File: src/rtl/cpu_control_fsm.sv
// Multi-cycle control sequencer: steps each instruction through fetch/decode/execute/memory/writeback.
// Optional retired-instruction counter enabled by defining CPU_CTRL_INSTRET_EN.
module cpu_control_fsm (
    input  logic        Clock,
    input  logic        Reset,
    input  logic        Run,
    input  logic [31:0] Instr,
    input  logic [3:0]  Status,
    input  logic        MemReady,
    output logic        PCSel,
    output logic        PCEn,
    output logic        EnWrite,
    output logic        ALUsrc,
    output logic        WB,
    output logic        MRW,
    output logic        MemReq,
    output logic [1:0]  IMMXSel,
    output logic        Trap,
    output logic [2:0]  State,
    output logic [31:0] InstRet
);

    typedef enum logic [2:0] {
        S_FETCH  = 3'd0,
        S_DECODE = 3'd1,
        S_EXEC   = 3'd2,
        S_MEM    = 3'd3,
        S_WBACK  = 3'd4,
        S_TRAP   = 3'd5
    } state_t;

    state_t      state_q, state_d;
    logic [31:0] ir_q, ir_d;

    logic [6:0] opcode;
    logic [2:0] funct3;
    logic       is_ralu, is_ialu, is_load, is_store, is_branch, is_beq, is_bne, legal;

    assign opcode    = ir_q[6:0];
    assign funct3    = ir_q[14:12];
    assign is_ralu   = (opcode == 7'b0110011);
    assign is_ialu   = (opcode == 7'b0010011);
    assign is_load   = (opcode == 7'b0000011);
    assign is_store  = (opcode == 7'b0100011);
    assign is_branch = (opcode == 7'b1100011);
    assign is_beq    = is_branch && (funct3 == 3'b000);
    assign is_bne    = is_branch && (funct3 == 3'b001);
    assign legal     = is_ralu || is_ialu || is_load || is_store || is_beq || is_bne;

    always_ff @(posedge Clock or posedge Reset) begin
        if (Reset) begin
            state_q <= S_FETCH;
            ir_q    <= '0;
        end else begin
            state_q <= state_d;
            ir_q    <= ir_d;
        end
    end

    always_comb begin
        state_d = state_q;
        ir_d    = ir_q;
        PCSel   = 1'b1;
        PCEn    = 1'b0;
        EnWrite = 1'b0;
        ALUsrc  = 1'b0;
        WB      = 1'b1;
        MRW     = 1'b0;
        MemReq  = 1'b0;
        IMMXSel = 2'b00;
        Trap    = 1'b0;

        // Operand selects set up in EXEC stay stable until the instruction retires
        if (state_q == S_EXEC || state_q == S_MEM || state_q == S_WBACK) begin
            ALUsrc  = is_ialu || is_load || is_store;
            IMMXSel = is_store ? 2'b01 : (is_branch ? 2'b10 : 2'b00);
        end

        case (state_q)
            S_FETCH: begin
                if (Run) begin
                    state_d = S_DECODE;
                    ir_d    = Instr;
                end
            end
            S_DECODE: state_d = legal ? S_EXEC : S_TRAP;
            S_EXEC:   state_d = (is_load || is_store) ? S_MEM : S_WBACK;
            S_MEM: begin
                MemReq = 1'b1;
                MRW    = is_store;
                if (MemReady) state_d = S_WBACK;
            end
            S_WBACK: begin
                PCEn    = 1'b1;
                EnWrite = is_ralu || is_ialu || is_load;
                WB      = !is_load;
                PCSel   = !((is_beq && Status[0]) || (is_bne && !Status[0]));
                state_d = S_FETCH;
            end
            S_TRAP: Trap = 1'b1;
            default: state_d = S_FETCH;
        endcase
    end

    assign State = state_q;

`ifdef CPU_CTRL_INSTRET_EN
    logic [31:0] instret_q, instret_d;

    assign instret_d = (state_q == S_WBACK) ? instret_q + 32'd1 : instret_q;

    always_ff @(posedge Clock or posedge Reset) begin
        if (Reset) instret_q <= '0;
        else       instret_q <= instret_d;
    end

    assign InstRet = instret_q;
`else
    assign InstRet = '0;
`endif

endmodule
File: config.mk
export PLATFORM = ihp-sg13g2
export DESIGN_NAME = cpu_control_fsm
export DESIGN_NICKNAME = d
export VERILOG_FILES = /design/src/rtl/cpu_control_fsm.sv
export SDC_FILE = /design/constraint.sdc
export NUM_CORES = 1
export LEC_CHECK = 0
export BUFFER_PORTS_ARGS = -buffer_cell sg13g2_buf_2
export CELL_PAD_IN_SITES_DETAIL_PLACEMENT = 0
export CELL_PAD_IN_SITES_GLOBAL_PLACEMENT = 1
export CORE_ASPECT_RATIO = 1.1
export CORE_MARGIN = 24
export CORE_UTILIZATION = 27
export CTS_CLUSTER_SIZE = 5
export DETAILED_ROUTE_END_ITERATION = 8
export PLACE_DENSITY = 0.89
export SYNTH_ARGS = -nofsm -noshare
export SYNTH_HDL_FRONTEND = slang
export SYNTH_SLANG_ARGS = --single-unit
File: constraint.sdc
create_clock -name Clock -period 1.15 [get_ports Clock]
set_input_delay 0.115 -clock Clock [delete_from_list [all_inputs] [get_ports Clock]]
set_output_delay 0.115 -clock Clock [all_outputs]
set_load 0.02 [all_outputs]
---- After elaboration in Yosys (flattened, before gate mapping) ----
Index checks and enable logic that the tools add are counted.
cells by class
  bitwise operators ....................... 1
  multiplexer cells ....................... 16
  reduce and logical (&&, ||, !) cells .... 22
  equality and inequality tests ........... 13
operators by type and width
  cell                                                              number
  3-bit one-hot mux with 5 select lines                             1
  7-bit by 6-bit == test with 1-bit output (second input constant)  2
  3-bit 2-to-1 mux                                                  4
  1-bit logical OR                                                  11
  1-bit 2-to-1 mux                                                  8
  7-bit by 2-bit == test with 1-bit output (second input constant)  1
  7-bit by 5-bit == test with 1-bit output (second input constant)  1
  7-bit == test (second input constant)                             1
  3-bit by 1-bit == test with 1-bit output (second input constant)  2
  3-bit by 2-bit == test with 1-bit output (second input constant)  2
  3-bit == test (second input constant)                             2
  3-bit zero test                                                   2
  2-bit 2-to-1 mux                                                  3
  1-bit logical AND                                                 4
  2-bit inequality test (second input constant)                     2
  1-bit zero test                                                   3
  3-bit AND reduction                                               1
  2-bit AND reduction                                               1
  1-bit NOT                                                         1
word-level totals
  flip-flop bits (word level) ............. 18
  output and inout bits ................... 45
  word-level logic and storage cells ...... 54
  input bits .............................. 40

---- Longest topological paths before layout ----
Gate-level depths: netlist (run 1).
  depth after elaboration ................. 8
  gate-level depth with buffers ........... 4
  gate-level depth less buffers ........... 4

---- Least setup slack after synthesis (run 1) ----
OpenSTA, ideal clock, no wires.
  kind .................................... register to output
  from .................................... reg state_q[1], in the netlist State[1]
  to ...................................... out PCSel
  cell stages (with the launch flop) ...... 5
  arrival time ............................ 863 ps
  slack ................................... 172 ps
  path buffers ............................ 0
  required time ........................... 1035 ps
  cells stage by stage .................... dfrbpq_1 nand2b_1 nand2b_2 nor3_2 nand4_1
on the way
  longest elaborated chain between the ends .. 2
RTL lines
  element                 RTL line  text
  start, declared         32        state_t state_q, state_d;
  start signal, assigned  55        state_q <= state_d;
  3-bit == test           79        case (state_q)
  1-bit 2-to-1 mux        79
  end, declared           10        output logic PCSel,
No other way between the ends.

---- Worst setup path in the final report (run 1) ----
  from .................................... reg ir_q[1]
  to ...................................... out WB
on the way
  longest elaborated chain between the ends .. 3
RTL lines
  element                                   RTL line  text
  start, declared                           33        logic [31:0] ir_q, ir_d;
  start signal, assigned                    56        ir_q <= ir_d;
  7-bit by 2-bit == test with 1-bit output  43        assign is_load = (opcode == 7'b0000011);
  1-bit zero test                           96        WB = !is_load;
  1-bit 2-to-1 mux                          79
  end, declared                             14        output logic WB,
No other way between the ends.

==> results of run 1 <==
==> kinds of logic (layout without fill, tap and decap cells) <==
family,after synthesis,in the layout,synth area share (%)
flip-flops,13,13,41.8
AO/OA/AOI/OAI,10,10,6.79
multiplexers,10,10,11.9
other,1,32,0.476
buffers and inverters,37,49,17.7
AND/OR/NAND/NOR,30,30,20.4
XOR/XNOR,1,1,0.952
==> flip-flops by register name, indices dropped and copies added (netlist names) <==
signal,cells
ir_q,10
State,3
==> power groups by stage <==
stage               combinational, mW  sequential (mW)  clock (mW)
finish                          0.735             1.06       0.191
global placement                0.607             1.06           0
floorplan                       0.478             1.04           0
global route                    0.808             1.09       0.209
detailed placement              0.624             1.07           0
CTS                             0.644             1.07       0.197
==> per-layer routing <==
metal	part of all wire [%]	routed length, µm	vias to the layer above	global-route usage, %
Metal1	-	-	381	-
Metal2	59	2390	315	9.20
Metal3	40	1600	8	4.73
Metal4	0.70	28	0	0
Metal5	0	0	-	0
==> final cells by class <==
cell class	instances	area (µm²)
timing repair buffer	41	372
clock buffer	3	43.5
inverter	4	27.2
multi-input combinational	51	621
clock inverter	1	5.44
fill	381	3460
sequential	13	648
tie	32	232
==> metrics by stage <==
| stage | total power [mW] | hold WS [ns] | TNS (ns) |
|---|---|---|---|
| 6_report | 1.99 | 0.126 | 0 |
| 5_1_grt | 2.10 | 0.120 | -0.111 |
| 4_1_cts | 1.91 | 0.123 | 0 |
| 3_5_place_dp | 1.70 | 0.308 | 0 |
| 3_3_place_gp | 1.66 | 0.307 | 0 |
| 2_1_floorplan | 1.52 | 0.246 | 0 |
==> worst min path at each step <==
stage | depth (start not counted) | endpoint | slack, ns | start
6_report | 2 | ir_q[1]$_DFFE_PP0P_ | 0.13 | Instr[1]
3_5_place_dp | 2 | ir_q[1]$_DFFE_PP0P_ | 0.31 | Instr[1]
2_1_floorplan | 1 | ir_q[0]$_DFFE_PP0P_ | 0.25 | Instr[0]
5_1_grt | 2 | ir_q[1]$_DFFE_PP0P_ | 0.12 | Instr[1]
3_3_place_gp | 1 | ir_q[13]$_DFFE_PP0P_ | 0.31 | ir_q[13]$_DFFE_PP0P_
4_1_cts | 2 | ir_q[1]$_DFFE_PP0P_ | 0.12 | Instr[1]
==> critical path, stage by stage, from the launching register on <==
cell      delay [ns]
dfrbpq_2        0.20
nand2_2         0.06
or4_1           0.28
or4_1           0.21
buf_8           0.09
==> cells in the mapped netlist, drive strengths merged <==
master and instances:
a21o 2, a21oi 3, a221oi 1, and2 1, and4 1, buf 33
dfrbpq 13, inv 4, mux2 10, nand2 3, nand2b 5, nand3 2
nand4 1, nor2 4, nor2b 1, nor3 5, nor4 3, o21ai 4
or2 1, or4 3, tielo 1, xnor2 1
==> timing repair <==
| item | in CTS | in global routing |
|---|---|---|
| resized for setup | 2 | 7 |
| setup buffers | 2 | 10 |
| endpoints found under the setup margin | 2 | 7 |
| pin swaps | 0 | 4 |
| hold buffers | 0 | 0 |
==> impl_results.md, run 1 <==
- Max Cap Violations: 0
- Synthesized area: 1520 µm²
- Synth top area share: 41.8%
- H-tree Lvls: 1
- Largest net degree at the start of global routing: 9
- Core Util, Final: 36.0%
- Top post-synthesis cells by area: dfrbpq_1 42%, buf_1 15%, mux2_1 12%
- Grt total ovfl: 0
- Status: completed
- Antenna Violating Nets Remaining: 0
- Leakage: 219 nW
- Clock tree buffer depth: 2
- Port Buffers: 27
- Final hold violations: 0
- Design area: 1950 µm²
- Cell Rows: 20
- Commonest non-fill, non-tap cell in the layout: tielo
- Die area: 15200 µm²
- CP Data Arrival Time: 1.02 ns
- Switching Share: 30.8%
- Start of the worst register-to-register path: State[1]$_DFFE_PP0P_
- Vias per cell: 4.86
- Overall routed net length: 4020 µm
- CP startpoint kind: flop
- Dpl hpwl: 3270 µm
- R2r worst-path depth: 5
- Max Clk Rate: 885 MHz
- Worst-path clk slew: 0.05 ns
- Slew of the pin with the lowest slew margin: 0.210 ns
- DR iter-0 viols: 42
- Max-fanout violation count: 0
- Final cycle utilization of the critical path: 98.3%
- Antenna violations before repair: 0
- Sequential share of power: 53.4%
- Comb pwr share: 37.0%
- Unrepaired setup endpoints after global routing: yes
- CP startpoint: ir_q[1]$_DFFE_PP0P_
- Hold Crit Class: in -> reg
- Commonest non-fill, non-tap cells in the layout: 32 x tielo, 28 x buf_2, 11 x buf_1
- Clock share of power: 9.6%
- Cts bufs inserted: 3
- Min cycle time layout: 1.13 ns
- Clock Tree Root: buf_4
- Router iterations before antenna repair: 4
- R2R Path End: ir_q[2]$_DFFE_PP0P_
- P_int: 1.37 mW
- DRC Markers: 0
- Tap cell count: 0
- WL/cell: 27.7 µm
- Critical Path Fanout Max: 6
- Worst-Skew Late Latency: 0.17 ns
- Net Sw Power: 613 µW
- Seq cells post-synth: 13
- CP Capture Point: WB
- Boundary Pins: 85
- Final cell count without fillers: 145
- Worst slack, placed: 0.134 ns
- Mapped Avg Cell Area: 14.9 µm²
- Core box area: 5410 µm²
- Setup Skew: 0.00244 ns
- Initial Utilization: 28.2%
- Cell total after placement: 129
- Crit end category: primary output
- Routed vias: 704
- Final Setup Violations: 0
- Number of global-route vias before repair: 725
- Pwr dens: 1020 nW/µm²
- Global placement routability congestion: 0.527
- Area leader, netlist: dfrbpq_1
- Syn Inst Count: 102
- Final Net Count: 186
- CP Class: reg -> out
- Share of layout cells above drive strength 1: 31.0%
- Post-synth cell types: 27
- Die Ht: 127 µm
- Placement Cell Area: 1770 µm²
- First-pass GRT wire length: 5360 µm
- Clock Sinks: 13
- FF-to-FF setup slack: 0.12 ns
- Overall global routing resource usage: 3.35%
- Yosys warnings: 1
- Worst Setup Slack, final: 0.0197 ns
- Worst vdd ir: 0.00746 V
- CTS tree: built
- Req. time, crit path: 1.03 ns
- N_diodes: 0
- Die W: 120 µm
- Final slew viol count: 0
- Relative slew slack: 91.6%
- Sequential cell area fraction in the yosys report: 41.8%
- Area grow syn2layout: 27.9%
No activity file was read; power rests on OpenSTA's default activity.
==> run 2, diff against run 1 <==
--- a/config.mk
+++ b/config.mk
@@ -6,6 +6,7 @@
 export NUM_CORES = 1
 export LEC_CHECK = 0
 export BUFFER_PORTS_ARGS = -buffer_cell sg13g2_buf_2
+export CAP_MARGIN = 25
 export CELL_PAD_IN_SITES_DETAIL_PLACEMENT = 0
 export CELL_PAD_IN_SITES_GLOBAL_PLACEMENT = 1
 export CORE_ASPECT_RATIO = 1.1
@@ -13,7 +14,7 @@
 export CORE_UTILIZATION = 27
 export CTS_CLUSTER_SIZE = 5
 export DETAILED_ROUTE_END_ITERATION = 8
-export PLACE_DENSITY = 0.89
+export PLACE_DENSITY = 0.85
 export SYNTH_ARGS = -nofsm -noshare
 export SYNTH_HDL_FRONTEND = slang
 export SYNTH_SLANG_ARGS = --single-unit
==> impl_results.md, run 2 (same netlist as run 1, synthesis figures left out) <==
- DR iter-0 viols: 71 (+69%)
- Slowest stage delay, CP: 0.30 ns (+0.02 ns)
- Antenna Violating Nets Remaining: 0 (unchanged)
- P_int: 1.36 mW (-1.1%)
- Hold Crit Endpoint: ir_q[3]$_DFFE_PP0P_
- Die Ht: 127 µm (unchanged)
- Routed vias: 670 (-4.8%)
- Die area: 15200 µm² (unchanged)
- Boundary Pins: 85 (unchanged)
- Req. time, crit path: 1.03 ns (about the same)
- Final slew viol count: 0 (unchanged)
- Area grow syn2layout: 26.3%
- Slew of the pin with the lowest slew margin: 0.220 ns (+0.0110 ns)
- Routed wl Metal4: 0 µm (-100%)
- Router iterations before antenna repair: 4 (unchanged)
- Min cycle time layout: 1.14 ns (+0.00542 ns)
- CP startpoint: ir_q[0]$_DFFE_PP0P_
- Area of the multi-input gates: 626 µm² (+0.88%)
- Grt total ovfl: 0 (unchanged)
- WL/cell: 26.4 µm (-4.7%)
- Die W: 120 µm (unchanged)
- Cell total after placement: 129 (unchanged)
- Worst-path clk slew: 0.04 ns (about the same)
- Global placement routability congestion: 0.586 (+11%)
- Comb pwr share: 35.4% (-1.6 points)
- Post-CTS Hold Buffers: 0 (unchanged)
- Dpl hpwl: 3240 µm (-0.93%)
- N_diodes: 0 (unchanged)
- Critical path buffers and inverters: 1 (unchanged)
- CP startpoint kind: flop
- Vias per cell: 4.72 (-2.8%)
- Antenna violations before repair: 0 (unchanged)
- Worst hold path depth: 2 (unchanged)
- Switching Share: 30.0% (-0.81 points)
- Initial Utilization: 28.2% (unchanged)
- Hold Crit Class: in -> reg
- R2r worst-path depth: 6 (+1)
- Crit path depth: 4 (unchanged)
- Final Net Count: 183 (-1.6%)
- Placement Cell Area: 1770 µm² (unchanged)
- Worst Min Path Start: Instr[3]
- Cts bufs inserted: 3 (unchanged)
- CP max-delay cell: or4_1
- Max FFs per register: 10 (unchanged)
- Fillers: 376 (-1.3%)
- CP top delay family: simple AND/OR/NAND/NOR gates
- Overall global routing resource usage: 3.21% (-0.14 points)
- CP most frequent cell: or4_1
- Start of the worst register-to-register path: State[1]$_DFFE_PP0P_
- Clock Sinks: 13 (unchanged)
- Setup Skew: 0.00201 ns (-0.000421 ns)
- Setup TNS: 0 ns (unchanged)
- Critical Path Fanout Max: 6 (unchanged)
- Design area: 1930 µm² (-1.2%)
- Crit end category: primary output
- Status: completed
- Worst vdd ir: 0.00300 V (-60%)
- Max Cap Violations: 0 (unchanged)
- Net Sw Power: 583 µW (-4.8%)
- Unrepaired setup endpoints after global routing: yes
- Commonest non-fill, non-tap cells in the layout: 32 x tielo, 27 x buf_2, 10 x mux2_1
- Tap cell count: 0 (unchanged)
- H-tree Lvls: 1 (unchanged)
- Core box area: 5410 µm² (unchanged)
- Relative slew slack: 91.2% (-0.44 points)
- Final total power: 1.94 mW (-2.3%)
- DRC Markers: 0 (unchanged)
- Sequential share of power: 55.0% (+1.6 points)
- Final cycle utilization of the critical path: 98.8% (+0.47 points)
- Share of layout cells above drive strength 1: 31.0% (-0.049 points)
- Clock Tree Root: buf_4
- Final hold violations: 0 (unchanged)
- Largest Register: ir_q
- Pwr dens: 1010 nW/µm² (-1.1%)
- Final Setup Violations: 0 (unchanged)
- FF-to-FF setup slack: 0.13 ns (about the same)
- CTS tree: built
- R2R Path End: ir_q[14]$_DFFE_PP0P_
- Leakage: 220 nW (+0.52%)
- CP Data Arrival Time: 1.02 ns (about the same)
- Metal3 WL: 1800 µm (+13%)
- Commonest non-fill, non-tap cell in the layout: tielo
- Max-fanout violation count: 0 (unchanged)
- CP Class: reg -> out
- Worst slack, placed: 0.153 ns (+0.0187 ns)
- Cells along the critical path: nand2_2, or4_1, or4_1, buf_8
- Wl on Metal2: 1950 µm (-18%)
- First-pass GRT wire length: 5100 µm (-4.7%)
- Worst Setup Slack, final: 0.0143 ns (-0.00542 ns)
- Max Clk Rate: 881 MHz (-0.48%)
- Largest net degree at the start of global routing: 9 (unchanged)
- Clock share of power: 9.6% (about the same)
- Worst-Skew Late Latency: 0.17 ns (about the same)
- Sequential cell area: 646 µm² (-0.28%)
- Cell Rows: 20 (unchanged)
- Port Buffers: 27 (unchanged)
- Final cell count without fillers: 142 (-2.1%)
- Overall routed net length: 3750 µm (-6.7%)
- Number of global-route vias before repair: 700 (-3.4%)
- Clock tree buffer depth: 2 (unchanged)
run 2: worst max path at each step:
stage	end	slack (ns)
finish	WB	0.01
global route	WB	-0.04
CTS	PCSel	0.003
detailed placement	PCSel	0.15
global placement	PCSel	0.15
floorplan	PCSel	0.17
run 2: final cells by class:
type	instances	share of cell area (%)
Clock inverter	1	0.283
Multi-Input combinational cell	51	32.5
Clock buffer	3	2.26
Inverter	4	1.23
Sequential cell	13	33.6
Timing Repair Buffer	38	18.1
Tie cell	32	12.1
run 2: metal layers:
metal / global-route usage, % / part of all wire, % / vias up
Metal2: 7.73 / 52 / 295
Metal3: 5.38 / 48 / 0
Metal1: - / - / 375
Metal4: 0 / 0 / 0
Metal5: 0 / 0 / -
run 2: timing repair:
item / CTS / global route
endpoints found under the setup margin: 3 / 7
pin swaps: 0 / 5
setup buffers: 2 / 7
resized for setup: 2 / 6
run 2: power by group through the flow:
stage	sequential, mW	clock (mW)	combinational [mW]
floorplan	1.04	0	0.478
global placement	1.06	0	0.615
detailed placement	1.06	0	0.622
CTS	1.06	0.191	0.638
global route	1.10	0.209	0.755
finish	1.07	0.186	0.688
run 2: stage by stage:
step                      hold WS, ns  utilization, %
after floorplan                 0.246               -
after CTS                       0.127            34.0
after global routing            0.123            35.6
after global placement          0.308            32.8
final                           0.130            35.6
after detailed placement        0.308            32.8
==> run 3, diff against run 2 <==
--- a/config.mk
+++ b/config.mk
@@ -14,7 +14,7 @@
 export CORE_UTILIZATION = 27
 export CTS_CLUSTER_SIZE = 5
 export DETAILED_ROUTE_END_ITERATION = 8
-export PLACE_DENSITY = 0.85
+export PLACE_DENSITY_LB_ADDON = 0.1
 export SYNTH_ARGS = -nofsm -noshare
 export SYNTH_HDL_FRONTEND = slang
 export SYNTH_SLANG_ARGS = --single-unit
==> impl_results.md, run 3 (same netlist as run 1, synthesis figures left out) <==
- Status: finished, violations left
- Failing checks: negative setup slack
- Antenna Violating Nets Remaining: 0 (unchanged)
- Leakage: 216 nW (-1.9%)
- Worst-path clk slew: 0.05 ns (about the same)
- Hold Crit Endpoint: ir_q[6]$_DFFE_PP0P_
- Vias per cell: 4.75 (+0.67%)
- Worst Min Path Start: Instr[6]
- Die area: 15200 µm² (unchanged)
- Worst slack, placed: 0.104 ns (-0.0482 ns)
- Number of global-route vias before repair: 760 (+8.6%)
- Router iterations before antenna repair: 3 (-1)
- Overall global routing resource usage: 3.54% (+0.33 points)
- FF-to-FF setup slack: 0.10 ns (-0.03 ns)
- Sequential cell area: 646 µm² (unchanged)
- First-pass GRT wire length: 5660 µm (+11%)
- Die Ht: 127 µm (unchanged)
- Max FFs per register: 10 (unchanged)
- Commonest non-fill, non-tap cell in the layout: tielo
- Relative slew slack: 91.1% (-0.13 points)
- Hold Crit Class: in -> reg
- CTS tree: built
- Port Buffers: 27 (unchanged)
- Min cycle time layout: 1.18 ns (+0.0426 ns)
- DR iter-0 viols: 18 (-75%)
- Cell Rows: 20 (unchanged)
- Initial Utilization: 28.2% (unchanged)
- Max Clk Rate: 849 MHz (-3.6%)
- Clock Sinks: 13 (unchanged)
- Die W: 120 µm (unchanged)
- Setup TNS: -0.0487 ns (-0.0487 ns)
- Worst hold path depth: 2 (unchanged)
- R2R Path End: ir_q[13]$_DFFE_PP0P_
- Req. time, crit path: 1.03 ns (about the same)
- Largest net degree at the start of global routing: 9 (unchanged)
- Crit end category: primary output
- Final Setup Violations: 3 (+3)
- Slowest stage delay, CP: 0.27 ns (-0.03 ns)
- Commonest non-fill, non-tap cells in the layout: 32 x tielo, 29 x buf_2, 13 x buf_1
- Fillers: 386 (+2.7%)
- Worst Setup Slack, final: -0.0283 ns (-0.0426 ns)
- Dpl hpwl: 3280 µm (+0.98%)
- Overall routed net length: 3990 µm (+6.4%)
- Worst-Skew Late Latency: 0.18 ns (about the same)
- Tap cell count: 0 (unchanged)
- Area grow syn2layout: 30.4%
- Core box area: 5410 µm² (unchanged)
- N_diodes: 0 (unchanged)
- Routed vias: 703 (+4.9%)
- CP Class: reg -> out
- Final hold violations: 0 (unchanged)
- CP startpoint kind: flop
- Global placement routability congestion: 0.534 (-9.0%)
- R2r worst-path depth: 5 (-1)
- Clock tree buffer depth: 2 (unchanged)
- Cells along the critical path: nand2_2, or4_1, buf_1, or4_1, buf_8
- Unrepaired setup endpoints after global routing: yes
- Area of the multi-input gates: 631 µm² (+0.87%)
- Setup Skew: 0.000686 ns (-0.00133 ns)
- Largest Register: ir_q
- Max Cap Violations: 0 (unchanged)
- Start of the worst register-to-register path: State[1]$_DFFE_PP0P_
- Max-fanout violation count: 0 (unchanged)
- Share of layout cells above drive strength 1: 31.8% (+0.77 points)
- Grt total ovfl: 0 (unchanged)
- DRC Markers: 0 (unchanged)
- Clock Tree Root: buf_4
- Slew of the pin with the lowest slew margin: 0.224 ns (+0.00323 ns)
- Boundary Pins: 85 (unchanged)
- CP most frequent cell: or4_1
- CP Data Arrival Time: 1.06 ns (+0.04 ns)
- CP max-delay cell: or4_1
- H-tree Lvls: 1 (unchanged)
- Cts bufs inserted: 3 (unchanged)
- WL/cell: 27.0 µm (+2.1%)
- Worst vdd ir: 0.00496 V (+65%)
- Final cycle utilization of the critical path: 102% (+3.7 points)
- Antenna violations before repair: 0 (unchanged)
- Final Net Count: 189 (+3.3%)
- Final slew viol count: 0 (unchanged)
- Critical Path Fanout Max: 4 (-2)
- Pwr dens: 997 nW/µm² (-1.2%)
## run 3: worst max path at each step
stage | depth (start not counted) | end | startpoint
4_1_cts | 5 | ALUsrc | State[1]$_DFFE_PP0P_
5_1_grt | 5 | ALUsrc | ir_q[1]$_DFFE_PP0P_
2_1_floorplan | 4 | PCSel | State[1]$_DFFE_PP0P_
3_3_place_gp | 5 | PCSel | State[1]$_DFFE_PP0P_
6_report | 5 | WB | ir_q[1]$_DFFE_PP0P_
3_5_place_dp | 5 | PCSel | State[2]$_DFFE_PP0P_
## run 3: final cells by class
class,count,area share [%]
Multi-Input combinational cell,51,31.8
Inverter,4,1.19
Sequential cell,13,32.5
Timing Repair Buffer,44,20.4
Clock inverter,1,0.274
Tie cell,32,11.7
Clock buffer,3,2.19
## run 3: through the flow
step | util, % | cell area, µm² | power (mW) | cells | hold slack, ns
CTS | 34.2 | 1850 | 1.92 | 137 | 0.121
global placement | 32.9 | 1780 | 1.69 | 131 | 0.308
floorplan | - | 1750 | 1.52 | 133 | 0.246
global route | 36.7 | 1990 | 2.12 | 148 | 0.114
finish | 36.7 | 1990 | 1.98 | 148 | 0.125
detailed placement | 32.9 | 1780 | 1.69 | 131 | 0.309
## run 3: worst max-delay path: cells and delay by family (launching register included)
kind                   cells  cell delay, ns
AND/OR/NAND/NOR            3            0.51
flip-flops                 1            0.20
buffers and inverters      2            0.18
## run 3: routing by layer
layer,up-vias,wire [µm],part of all wire [%],GRT usage [%]
Metal2,313,2140,53,8.45
Metal4,0,5,0.13,0
Metal3,4,1850,46,5.98
Metal1,386,-,-,-
Metal5,-,0,0,0
## run 3: report_power, final
part	internal (mW)	switching (mW)
clock	0.0990	0.101
combinational	0.354	0.382
sequential	0.922	0.122
## run 3: repair_timing
action | in CTS | in global routing
pin swaps | 1 | 6
setup endpoints to repair | 3 | 7
resized for setup | 2 | 10
hold buffers | 0 | 0
setup buffers | 2 | 11
